==> src/rtl/gate_controller_multi.sv <==
// Parking-lane gate controller: keypad PIN entry with attempt limit and timeout,
// tailgate detection and an occupancy counter that locks entry when the lot is full.
//
// state      | meaning
// -----------+-----------------------------------------------------------
// S_IDLE     | gate closed, waiting for a vehicle at the entrance
// S_WAIT_PIN | vehicle present, waiting for a keypad attempt (timed)
// S_OPEN     | correct PIN given, gate open until the vehicle passes
// S_BLOCK    | lane locked after too many wrong PINs or a tailgate
module gate_controller_multi #(
  parameter int                  PW_WIDTH  = 8,
  parameter logic [PW_WIDTH-1:0] PASSWORD  = 8'h5A,
  parameter int                  MAX_TRIES = 3,
  parameter int                  TIMEOUT   = 16,
  parameter int                  CAPACITY  = 15,
  parameter int                  OCC_W     = 4
) (
  input  logic                clk,
  input  logic                reset_n,
  input  logic                sensor_entrance,
  input  logic                sensor_exit,
  input  logic                vehicle_leave,
  input  logic [PW_WIDTH-1:0] input_password,
  input  logic                password_valid,
  output logic                gate_open,
  output logic                gate_close,
  output logic                alarm_wrong_pin,
  output logic                alarm_block,
  output logic [OCC_W-1:0]    occupancy,
  output logic                lot_full
);

  localparam int TRY_W = $clog2(MAX_TRIES + 1);
  localparam int TMR_W = $clog2(TIMEOUT + 1);
  localparam logic [TRY_W-1:0] TRIES_LIMIT = TRY_W'(MAX_TRIES);
  localparam logic [TMR_W-1:0] TIMER_LAST  = TMR_W'(TIMEOUT - 1);
  localparam logic [OCC_W-1:0] OCC_CAP     = OCC_W'(CAPACITY);

  typedef enum logic [1:0] {
    S_IDLE     = 2'd0,
    S_WAIT_PIN = 2'd1,
    S_OPEN     = 2'd2,
    S_BLOCK    = 2'd3
  } state_t;

  state_t             r_state;
  logic [TMR_W-1:0]   r_timer;
  logic [TRY_W-1:0]   r_tries;
  logic               r_gate_open;
  logic               r_gate_close;
  logic               r_alarm_wrong;
  logic               r_alarm_block;
  logic [OCC_W-1:0]   r_occ;
  logic               r_lot_full;

  logic               w_pw_ok;
  logic               w_pw_bad;
  logic               w_occ_inc;
  logic [TRY_W-1:0]   w_tries_inc;
  logic [OCC_W-1:0]   w_occ_next;

  assign w_pw_ok     = password_valid && (input_password == PASSWORD);
  assign w_pw_bad    = password_valid && (input_password != PASSWORD);
  assign w_occ_inc   = (r_state == S_OPEN) && sensor_exit && !sensor_entrance;
  assign w_tries_inc = r_tries + TRY_W'(1);

  // A simultaneous entry and departure cancel out; both directions saturate.
  always_comb begin
    w_occ_next = r_occ;
    if (w_occ_inc && !vehicle_leave) begin
      if (r_occ != OCC_CAP) w_occ_next = r_occ + OCC_W'(1);
    end else if (vehicle_leave && !w_occ_inc) begin
      if (r_occ != '0) w_occ_next = r_occ - OCC_W'(1);
    end
  end

  always_ff @(posedge clk) begin
    if (!reset_n) begin
      r_state       <= S_IDLE;
      r_timer       <= '0;
      r_tries       <= '0;
      r_gate_open   <= 1'b0;
      r_gate_close  <= 1'b1;
      r_alarm_wrong <= 1'b0;
      r_alarm_block <= 1'b0;
      r_occ         <= '0;
      r_lot_full    <= 1'b0;
    end else begin
      r_occ      <= w_occ_next;
      r_lot_full <= (w_occ_next == OCC_CAP);

      case (r_state)
        S_IDLE: begin
          if (sensor_entrance && !r_lot_full) begin
            r_state <= S_WAIT_PIN;
            r_timer <= '0;
          end
        end

        // An attempt on the final timer cycle wins over the timeout.
        S_WAIT_PIN: begin
          if (w_pw_ok) begin
            r_state       <= S_OPEN;
            r_gate_open   <= 1'b1;
            r_gate_close  <= 1'b0;
            r_tries       <= '0;
            r_alarm_wrong <= 1'b0;
          end else if (w_pw_bad) begin
            r_tries       <= w_tries_inc;
            r_alarm_wrong <= 1'b1;
            r_timer       <= '0;
            if (w_tries_inc == TRIES_LIMIT) begin
              r_state       <= S_BLOCK;
              r_alarm_block <= 1'b1;
            end
          end else if (r_timer == TIMER_LAST) begin
            r_state <= S_IDLE;
          end else begin
            r_timer <= r_timer + TMR_W'(1);
          end
        end

        S_OPEN: begin
          if (sensor_exit) begin
            r_gate_open  <= 1'b0;
            r_gate_close <= 1'b1;
            if (sensor_entrance) begin
              r_state       <= S_BLOCK;
              r_alarm_block <= 1'b1;
            end else begin
              r_state <= S_IDLE;
            end
          end
        end

        S_BLOCK: begin
          if (w_pw_ok) begin
            r_state       <= S_IDLE;
            r_alarm_block <= 1'b0;
            r_alarm_wrong <= 1'b0;
            r_tries       <= '0;
          end
        end

        default: begin
          r_state      <= S_IDLE;
          r_gate_open  <= 1'b0;
          r_gate_close <= 1'b1;
        end
      endcase
    end
  end

  assign gate_open       = r_gate_open;
  assign gate_close      = r_gate_close;
  assign alarm_wrong_pin = r_alarm_wrong;
  assign alarm_block     = r_alarm_block;
  assign occupancy       = r_occ;
  assign lot_full        = r_lot_full;

endmodule
==> config.mk <==
export PLATFORM = ihp-sg13g2
export DESIGN_NAME = gate_controller_multi
export DESIGN_NICKNAME = d
export VERILOG_FILES = /design/src/rtl/gate_controller_multi.sv
export SDC_FILE = /design/constraint.sdc
export NUM_CORES = 1
export LEC_CHECK = 0
export ABC_AREA = 0
export BUFFER_PORTS_ARGS = -buffer_cell sg13g2_buf_4
export CAP_MARGIN = 20
export CORE_MARGIN = 22
export CORE_UTILIZATION = 55
export CTS_CLUSTER_DIAMETER = 200
export DETAILED_ROUTE_END_ITERATION = 10
export PLACE_DENSITY = 0.9
export SYNTH_ARGS = -nofsm -noshare
export SYNTH_HDL_FRONTEND = slang
export SYNTH_SLANG_ARGS = --single-unit
==> constraint.sdc <==
create_clock -name clk -period 3.07 [get_ports clk]
set_input_delay 0.614 -clock clk [delete_from_list [all_inputs] [get_ports clk]]
set_output_delay 0.614 -clock clk [all_outputs]
set_load 0.02 [all_outputs]
==> flow_summary_export.csv, run 1 <==
group,metric,value,unit
final_layout,final_layout_size_suffix_gt1_share,15.90,%
place,io_buffers,22,
timing,finalHoldViolCount,0,
final_layout,utilization,68.94,%
job,drv_cap,0,
route,drc,0,
critical_path,critical_path_arrival,1.58,ns
logic_synthesis,ys_seq_elements,18,
timing,fin_crit_sh,49.82,%
clock_tree,postCtsSetupBuffers,0,
critical_path,cp.required,3.12,ns
logic_synthesis,synth.most_common_cell,"dfrbpq_1",
grt,antenna_found_initial,0,
floorplanning,num_rows,16,
grt,metal3_usage,7.011,%
power_and_ir_drop,power_density,196.3,mW/mm^2
clock_tree,numCtsBuffers,5,
floorplanning,start_util,56.88,%
timing,slew_headroom,86.97,%
floorplanning,coreArea,0.003745,mm^2
power_and_ir_drop,peakVddDrop,1.585,mV
grt,grt_usage,5.942,%
route,firstDrtPassIters,4,
outcome,status,"complete, no violations",
timing,drv_slew,0,
timing,skew,0.008816,ns
floorplanning,die_w,106.2,um
logic_synthesis,synth-seq-area-share,41.40,%
logic_synthesis,synth_simple_gate_area_share,32.29,%
floorplanning,taps,0,
route,vias,1199,
clock_tree,h-tree-depth,2,
route,avgRoutedWirePerCell,22.77,um
place,place_congestion,0.5020,
clock_tree,cts_buffer_depth,2,
logic_synthesis,synth_cell_types,29,
logic_synthesis,synth_cells,150,
grt,grt_overflow,0,
logic_synthesis,synth_ff_type,"dfrbpq_1",
critical_path,critPathMaxFanout,7,
route,routed_wl,4440,um
logic_synthesis,synth_comb_area_leader,"simple AND/OR/NAND/NOR gates",
logic_synthesis,yosys.area.top_type_share,41.40,%
grt,grt_use_metal4,0.1776,%
clock_tree,insertion_delay,0.19,ns
clock_tree,cts_root_buffer,"buf_2",
timing,drv_fanout,0,
grt,grt_max_degree,9,
clock_tree,ctsResizeCount,0,
power_and_ir_drop,power.leakage,82.35,nW
route,viasPerCell,6.149,
timing,fmax,653.8,MHz
route,drtAntennaViolNets,0,
logic_synthesis,synth-compound-area-share,19.24,%
timing,setup-tns-final,0,ns
grt,grt-busiest-layer,"Metal2",
timing,max_slew.worst_pin.slew,0.3267,ns
critical_path,crit_type,"input port to flop",
timing,rsz0062_at_grt,"no",
critical_path,critPathLaunchType,"input port",
logic_synthesis,syn_area_per_cell,14.20,um^2
final_layout,diodes,0,
logic_synthesis,muxShareOfSynthArea,0.8519,%
logic_synthesis,yosysTopAreaCell,"dfrbpq_1",
clock_tree,ctsHoldBuffers,0,
critical_path,crit_path_end_kind,"flop",
timing,finalCriticalPeriod,1.530,ns
grt,grt_pass1_wl,7027,um
logic_synthesis,synth_area,0.002130,mm^2
timing,setup_viol,0,
logic_synthesis,synth_common_cells,"18 x dfrbpq_1, 16 x a21oi_1, 15 x nand2_1",
final_layout,final_nets,209,
logic_synthesis,ys_warn_count,1,
floorplanning,die-area,0.01128,mm^2
logic_synthesis,ys_top_cells_by_area,"dfrbpq_1 41%, a21oi_1 6.8%, nand2_1 5.1%",
grt,first_global_vias,1117,
route,drt-initial-drc-count,158,
final_layout,syn_to_final_growth,21.21,%
grt,use_metal2,18.16,%
worst_hold_path,hp-class,"flop to flop",
clock_tree,clk_pin_slew_worst_paths,0.05,ns
clock_tree,cts_sinks,18,
logic_synthesis,synth_xor_area_share,0,%
clock_tree,tritoncts,"done",
floorplanning,boundaryPins,23,
place,dp_hpwl,3573,um
floorplanning,die_height,106.2,um
-- worst max-delay path: stages --
cell	delay [ns]
buf_4	0.06
nor2_1	0.10
nand4_1	0.32
a21oi_1	0.26
nand2_1	0.10
a221oi_1	0.12
-- layout by cell type, fill, tap and decap left out, types with 2 or more instances in the layout --
cell / count
buf_4: 22
dfrbpq_1: 18
tiehi: 18
a21oi_1: 16
nand2_1: 15
nor2_1: 13
inv_1: 11
and2_1: 9
a22oi_1: 9
o21ai_1: 8
nand2b_1: 6
nand4_1: 5
nor3_1: 5
nand3_1: 5
buf_2: 5
nor2b_1: 4
a21o_1: 4
buf_1: 4
a221oi_1: 3
or2_1: 3
and4_1: 2
nor2b_2: 2
nor4_1: 2
-- flip-flops by register name, summed over array words and instances, names as in the netlist --
signal / count
gate_open: 1
alarm_block: 1
occupancy: 4
alarm_wrong_pin: 1
gate_close: 1
lot_full: 1
r_timer: 5
r_state: 2
r_tries: 2
-- layer usage --
layer	share of wire, %	routed length (um)	vias up
Metal1	-	-	619
Metal2	59	2631	529
Metal3	36	1589	51
Metal4	4.9	219	0
Metal5	0	0	-
-- through the flow --
| step | setup slack, ns | total power [mW] | hold WS [ns] | cells | area, um^2 |
|---|---|---|---|---|---|
| final | 1.540 | 0.5068 | 0.3035 | 195 | 2582 |
| after global routing | 1.432 | 0.5272 | 0.3185 | 195 | 2582 |
| after CTS | 1.546 | 0.5082 | 0.3050 | 195 | 2582 |
| after detailed placement | 1.348 | 0.4230 | 0.2891 | 188 | 2526 |
| after global placement | 1.400 | 0.4189 | 0.2828 | 188 | 2526 |
| after floorplan | 1.670 | 0.4059 | 0.2684 | 167 | 2253 |
-- path summary, 6_finish.rpt --
check             cells after the start  slack [ns]              start     endpoint
hold reg to reg                       2        0.30        alarm_block  alarm_block
hold / removal                        2        0.30        alarm_block  alarm_block
setup / recovery                      6        1.54  input_password[7]   r_timer[3]
setup reg to reg                      6        1.75         r_state[0]     lot_full
-- layout make-up --
cell class | count | area [um^2]
clock buffers | 5 | 45.36
multi-input cells | 117 | 1116
fillers | 207 | 1163
inverters | 9 | 48.99
tie cells | 18 | 130.6
clock inverters | 2 | 10.89
flip-flops and latches | 18 | 881.8
repair buffers | 26 | 348.4
-- cell families (layout without fill, tap and decap cells) --
family,count (synthesis),count (layout)
buffers and inverters,14,42
DFF,18,18
other,1,18
and+or+nand+nor,76,76
muxes,1,1
AOI/OAI and AO/OA,40,40
-- where the power goes --
| part | switching, mW | internal, mW |
|---|---|---|
| Sequential | 0.00878 | 0.328 |
| Combinational | 0.0460 | 0.0366 |
| Clock | 0.0525 | 0.0343 |
| Total | 0.107 | 0.399 |
No activity file was read; power rests on OpenSTA's default activity.
==> run 2, diff against run 1 <==
Settings changed: CORE_UTILIZATION 55 to 50, PLACE_DENSITY 0.9 to 0.87.
Clock period 3.07 ns to 1.2 ns, I/O delays scaled along.
==> run 2 against run 1 <==
  * Die area increased by 5.8%
  * Global-route usage fell by 0.45 points
  * Highest routed layer unchanged
  * Clock-buffer cell count is the same
==> flow_summary_export.csv, run 2 (synthesis gave the netlist of run 1 again) <==
group,metric,value,unit
critical_path,cpPeakStageDelay,0.21,ns
power_and_ir_drop,clkPwrFrac,16.9,%
critical_path,worstPathCellList,"nor2b_2 -> and3_2 -> nand4_1 -> a22oi_1 -> and4_1",
timing,drv_slew,0,
timing,fin_crit_sh,94.32,%
place,place_congestion,0.5102,
clock_tree,h-tree-depth,2,
floorplanning,die_w,109.3,um
final_layout,layout_commonest_cell,"buf_4",
critical_path,critical_path_arrival,1.22,ns
route,avgRoutedWirePerCell,22.53,um
timing,finalCriticalPeriod,1.132,ns
route,drt-initial-drc-count,133,
final_layout,syn_to_final_growth,25.04,%
critical_path,rr_endpoint,"lot_full",
worst_hold_path,hp-class,"input port to flop",
grt,grt_max_degree,9,
power_and_ir_drop,p_int,1.033,mW
critical_path,cp.required,1.28,ns
power_and_ir_drop,p_sw_share,21.56,%
power_and_ir_drop,power_density,494.5,mW/mm^2
final_layout,n_fill_cell,212,
floorplanning,boundaryPins,23,
timing,whs,0.2575,ns
clock_tree,clk_pin_slew_worst_paths,0.07,ns
power_and_ir_drop,p_sw,284.0,uW
timing,finalHoldViolCount,0,
clock_tree,cts_root_buffer,"buf_2",
floorplanning,die-area,0.01194,mm^2
final_layout,final_nets,215,
final_layout,largest_register_ffs,5,
power_and_ir_drop,power.leakage,108.4,nW
clock_tree,cts_buffer_depth,2,
route,drc,0,
final_layout,final_cell_mix,"22 x buf_4, 18 x tiehi, 16 x dfrbpq_1, 14 x a21oi_1, 14 x nand2_1",
floorplanning,coreArea,0.004164,mm^2
outcome,status,"complete, no violations",
critical_path,ff2ff_path_depth,5,
power_and_ir_drop,power,1.317,mW
critical_path,critPathMaxFanout,6,
power_and_ir_drop,power.share.sequential,65.8,%
critical_path,crit_type,"flop to flop",
timing,drv_fanout,0,
floorplanning,num_rows,17,
final_layout,regMostFlops,"r_timer",
route,firstDrtPassIters,4,
critical_path,crit_path_end_kind,"flop",
route,viasPerCell,6.279,
timing,slew_headroom,92.32,%
floorplanning,start_util,51.15,%
worst_hold_path,hold_depth,3,
critical_path,crit_slowest_cell,"dfrbpq_2",
power_and_ir_drop,power_frac_comb,17.3,%
clock_tree,ctsHoldBuffers,0,
clock_tree,insertion_delay,0.19,ns
floorplanning,die_height,109.3,um
final_layout,utilization,63.97,%
route,drtAntennaViolNets,0,
grt,antenna_found_initial,0,
place,io_buffers,22,
critical_path,reg2reg_from,"r_state[1]",
critical_path,r2r_setup_slack,0.07,ns
grt,grt_pass1_wl,7488,um
worst_hold_path,hold_start,"reset_n",
timing,skew,0.01533,ns
worst_hold_path,min_to,"alarm_block",
clock_tree,cts_sinks,18,
timing,fmax,883.5,MHz
power_and_ir_drop,peakVddDrop,5.550,mV
grt,first_global_vias,1195,
final_layout,stdcell_count,201,
route,routed_wl,4528,um
grt,grt_usage,5.494,%
place,dpl_cell_area,0.002564,mm^2
final_layout,postLayoutCellArea,0.002664,mm^2
place,dp_cells,193,
route,vias,1262,
timing,setup_viol,0,
clock_tree,numCtsBuffers,5,
final_layout,final_layout_size_suffix_gt1_share,20.40,%
grt,grt_overflow,0,
floorplanning,taps,0,
final_layout,diodes,0,
job,drv_cap,0,
place,dp_hpwl,3619,um
timing,max_slew.worst_pin.slew,0.1927,ns
clock_tree,tritoncts,"done",
critical_path,critPathLaunchType,"flop",
run 2: power groups by stage:
stage | combinational (mW) | sequential [mW] | clock (mW)
floorplan | 0.164 | 0.875 | 0
global placement | 0.206 | 0.875 | 0
detailed placement | 0.212 | 0.878 | 0
CTS | 0.212 | 0.863 | 0.229
global route | 0.252 | 0.868 | 0.252
finish | 0.228 | 0.867 | 0.222
run 2: critical path, delay by kind of cell, from the launching register on:
| kind | cells | cell delay (ns) |
|---|---|---|
| AND/OR/NAND/NOR | 4 | 0.67 |
| flip-flops | 1 | 0.21 |
| AO/OA/AOI/OAI | 1 | 0.14 |
run 2: worst max path at each step:
stage                 startpoint     endpoint  cells past startpoint
4_1_cts               r_state[0]     lot_full                      5
3_5_place_dp         sensor_exit     lot_full                      6
3_3_place_gp         sensor_exit     lot_full                      6
2_1_floorplan  input_password[1]  alarm_block                      5
6_report              r_state[1]     lot_full                      5
5_1_grt               r_state[1]     lot_full                      5
run 2: layout make-up:
type	instances	area, um^2	share of cell area, %
tie	18	130.6	4.905
multi-input combinational	117	1145	42.98
clock inverter	2	10.89	0.4087
timing repair buffer	32	397.4	14.92
inverter	9	48.99	1.839
sequential	18	885.4	33.24
clock buffer	5	45.36	1.703
run 2: timing repair:
| action | in CTS | in global routing |
|---|---|---|
| setup buffers | 0 | 1 |
| setup endpoints to repair | 0 | 9 |
| resized for setup | 0 | 8 |
run 2: per-stage QoR:
stage	setup slack (ns)	setup TNS (ns)
global route	-0.001084	-0.001084
global placement	0.01341	0
finish	0.06816	0
detailed placement	-0.01019	-0.01019
CTS	0.03629	0
floorplan	0.1744	0
run 2: layer usage:
metal	global-route usage (%)	share of wire (%)	wire [um]	vias up
Metal4	0.4014	9.0	406	0
Metal2	16.02	56	2527	551
Metal3	6.871	35	1594	84
Metal5	0	0	0	-
Metal1	-	-	-	627
==> run 3, diff against run 2 <==
==> constraint.sdc (replaced) <==
create_clock -name clk -period 1.2 [get_ports clk]
set_input_delay 0.18 -clock clk [delete_from_list [all_inputs] [get_ports clk]]
set_output_delay 0.18 -clock clk [all_outputs]
set_load 0.02 [all_outputs]
==> run 3 against run 2 <==
  * Sequential share of layout area grew 0.39 points
  * Via count grew 1.0%
  * Fmax grew 2.3%
  * Combinational power shrank 4%
  * Routed wire length shrank 1.6%
  * Utilization shrank 1.0 points
  * Non-clock buffer count shrank 2
==> flow_summary_export.csv, run 3 (synthesis gave the netlist of run 1 again) <==
group,metric,value,unit
grt,grt_overflow,0,
route,drtAntennaViolNets,0,
critical_path,path_buf_inv,0,
place,dp_hpwl,3586,um
worst_hold_path,hp-class,"input port to flop",
route,avgRoutedWirePerCell,22.40,um
clock_tree,postCtsSetupBuffers,0,
clock_tree,cts_buffer_depth,2,
final_layout,largest_register_ffs,5,
final_layout,final_layout_size_suffix_gt1_share,16.08,%
grt,antenna_found_initial,0,
grt,grt_pass1_wl,7380,um
power_and_ir_drop,peakVddDrop,6.109,mV
route,drc,0,
critical_path,critPathLaunchType,"flop",
clock_tree,tritoncts,"done",
floorplanning,boundaryPins,23,
outcome,status,"complete, no violations",
clock_tree,cts_root_buffer,"buf_2",
critical_path,critPathMaxFanout,7,
route,metal2Wirelength,2406,um
route,vias,1275,
power_and_ir_drop,power.leakage,109.0,nW
final_layout,final_cell_mix,"22 x buf_4, 18 x dfrbpq_1, 18 x tiehi, 16 x a21oi_1, 15 x nand2_1",
floorplanning,die-area,0.01194,mm^2
power_and_ir_drop,p_sw,277.6,uW
place,dpl_cell_area,0.002555,mm^2
final_layout,final_nets,213,
timing,setup_viol,0,
critical_path,critical_path_arrival,1.17,ns
route,route.metal4.wl,351,um
power_and_ir_drop,power_frac_comb,16.9,%
power_and_ir_drop,p_int,1.025,mW
place,io_buffers,22,
final_layout,postLayoutCellArea,0.002622,mm^2
route,firstDrtPassIters,4,
critical_path,worstPathCellList,"nor2b_2 -> a21oi_1 -> a21oi_1 -> nor4_2 -> and4_1",
floorplanning,num_rows,17,
route,route.metal3.wl,1700,um
power_and_ir_drop,power_density,496.9,mW/mm^2
floorplanning,die_height,109.3,um
power_and_ir_drop,clkPwrFrac,17.2,%
critical_path,crit_type,"flop to flop",
timing,finalHoldViolCount,0,
final_layout,syn_to_final_growth,23.08,%
job,drv_cap,0,
clock_tree,numCtsBuffers,5,
clock_tree,h-tree-depth,2,
clock_tree,insertion_delay,0.19,ns
route,routed_wl,4457,um
timing,fmax,903.5,MHz
critical_path,crit_path_frequent_cell,"a21oi_1",
grt,first_global_vias,1197,
critical_path,crit_path_end_kind,"flop",
final_layout,utilization,62.96,%
floorplanning,coreArea,0.004164,mm^2
timing,drv_fanout,0,
power_and_ir_drop,power,1.303,mW
floorplanning,taps,0,
grt,grt_max_degree,9,
timing,finalCriticalPeriod,1.107,ns
route,drt-initial-drc-count,142,
critical_path,crit_family,"simple AND/OR/NAND/NOR gates",
critical_path,cp.required,1.27,ns
clock_tree,clk_pin_slew_worst_paths,0.06,ns
clock_tree,cts_sinks,18,
critical_path,cpPeakStageDelay,0.23,ns
timing,drv_slew,0,
route,viasPerCell,6.407,
final_layout,diodes,0,
critical_path,crit_slowest_cell,"dfrbpq_1",
power_and_ir_drop,power.share.sequential,66.0,%
floorplanning,start_util,51.15,%
timing,fin_crit_sh,92.23,%
power_and_ir_drop,p_sw_share,21.31,%
final_layout,regMostFlops,"r_timer",
final_layout,layout_commonest_cell,"buf_4",
timing,rsz0062_at_grt,"no",
place,place_congestion,0.5140,
timing,max_slew.worst_pin.slew,0.2239,ns
timing,skew,0.005800,ns
timing,slew_headroom,91.07,%
floorplanning,die_w,109.3,um
timing,setup-tns-final,0,ns
grt,grt_usage,5.494,%
-- run 3: cell types whose count changed in the layout (fill, tap and decap cells not counted) --
| cell | previous run | this run |
|---|---|---|
| buf_2 | 8 | 5 |
| dfrbpq_2 | 2 | 0 |
| nor2_1 | 12 | 13 |
| a21oi_1 | 14 | 16 |
| a21oi_2 | 2 | 0 |
| nand2_2 | 1 | 0 |
| dfrbpq_1 | 16 | 18 |
| nand2_1 | 14 | 15 |
| buf_1 | 7 | 8 |
| nor2_2 | 2 | 1 |
-- run 3: worst reg2reg max path, delay by kind of cell (launching register included) --
kind / cells / stage delay [ns]
compound gates: 2 / 0.29
flops: 1 / 0.23
simple gates: 3 / 0.46
-- run 3: worst paths after layout --
kind          startpoint     endpoint  slack, ns  depth (start not counted)
min reg2reg  alarm_block  alarm_block       0.30                          2
max           r_state[0]     lot_full       0.09                          5
max reg2reg   r_state[0]     lot_full       0.09                          5
min              reset_n   r_tries[1]       0.19                          3
-- run 3: repair_timing --
item / CTS / global route
gates resized for setup: 0 / 1
hold buffers: 0 / 0
setup endpoints to repair: 0 / 1
-- run 3: per-stage QoR --
stage / hold slack (ns) / instances / setup slack, ns
floorplan: 0.2684 / 167 / 0.1825
finish: 0.1936 / 199 / 0.09324
global route: 0.1848 / 199 / 0.01687
global placement: 0.2798 / 192 / 0.07333
detailed placement: 0.2858 / 192 / 0.02463
CTS: 0.1832 / 199 / 0.05785
-- run 3: cell type report --
type | count | area, um^2
tie cells | 18 | 130.6
clock inverters | 2 | 10.89
inverters | 9 | 48.99
flip-flops and latches | 18 | 881.8
fillers | 228 | 1542
multi-input cells | 117 | 1127
clock buffers | 5 | 45.36
repair buffers | 30 | 377.4
-- run 3: power by group through the flow --
stage / logic, mW / registers [mW] / clock network (mW)
floorplan: 0.164 / 0.875 / 0
global placement: 0.204 / 0.872 / 0
detailed placement: 0.214 / 0.873 / 0
CTS: 0.215 / 0.859 / 0.230
global route: 0.245 / 0.859 / 0.259
finish: 0.220 / 0.859 / 0.224
-- run 3: layer usage --
layer | up-vias | global-route usage [%] | part of all wire (%)
Metal5 | - | 0 | 0
Metal4 | 0 | 0 | 7.9
Metal3 | 81 | 7.406 | 38
Metal2 | 568 | 15.70 | 54
Metal1 | 626 | - | -
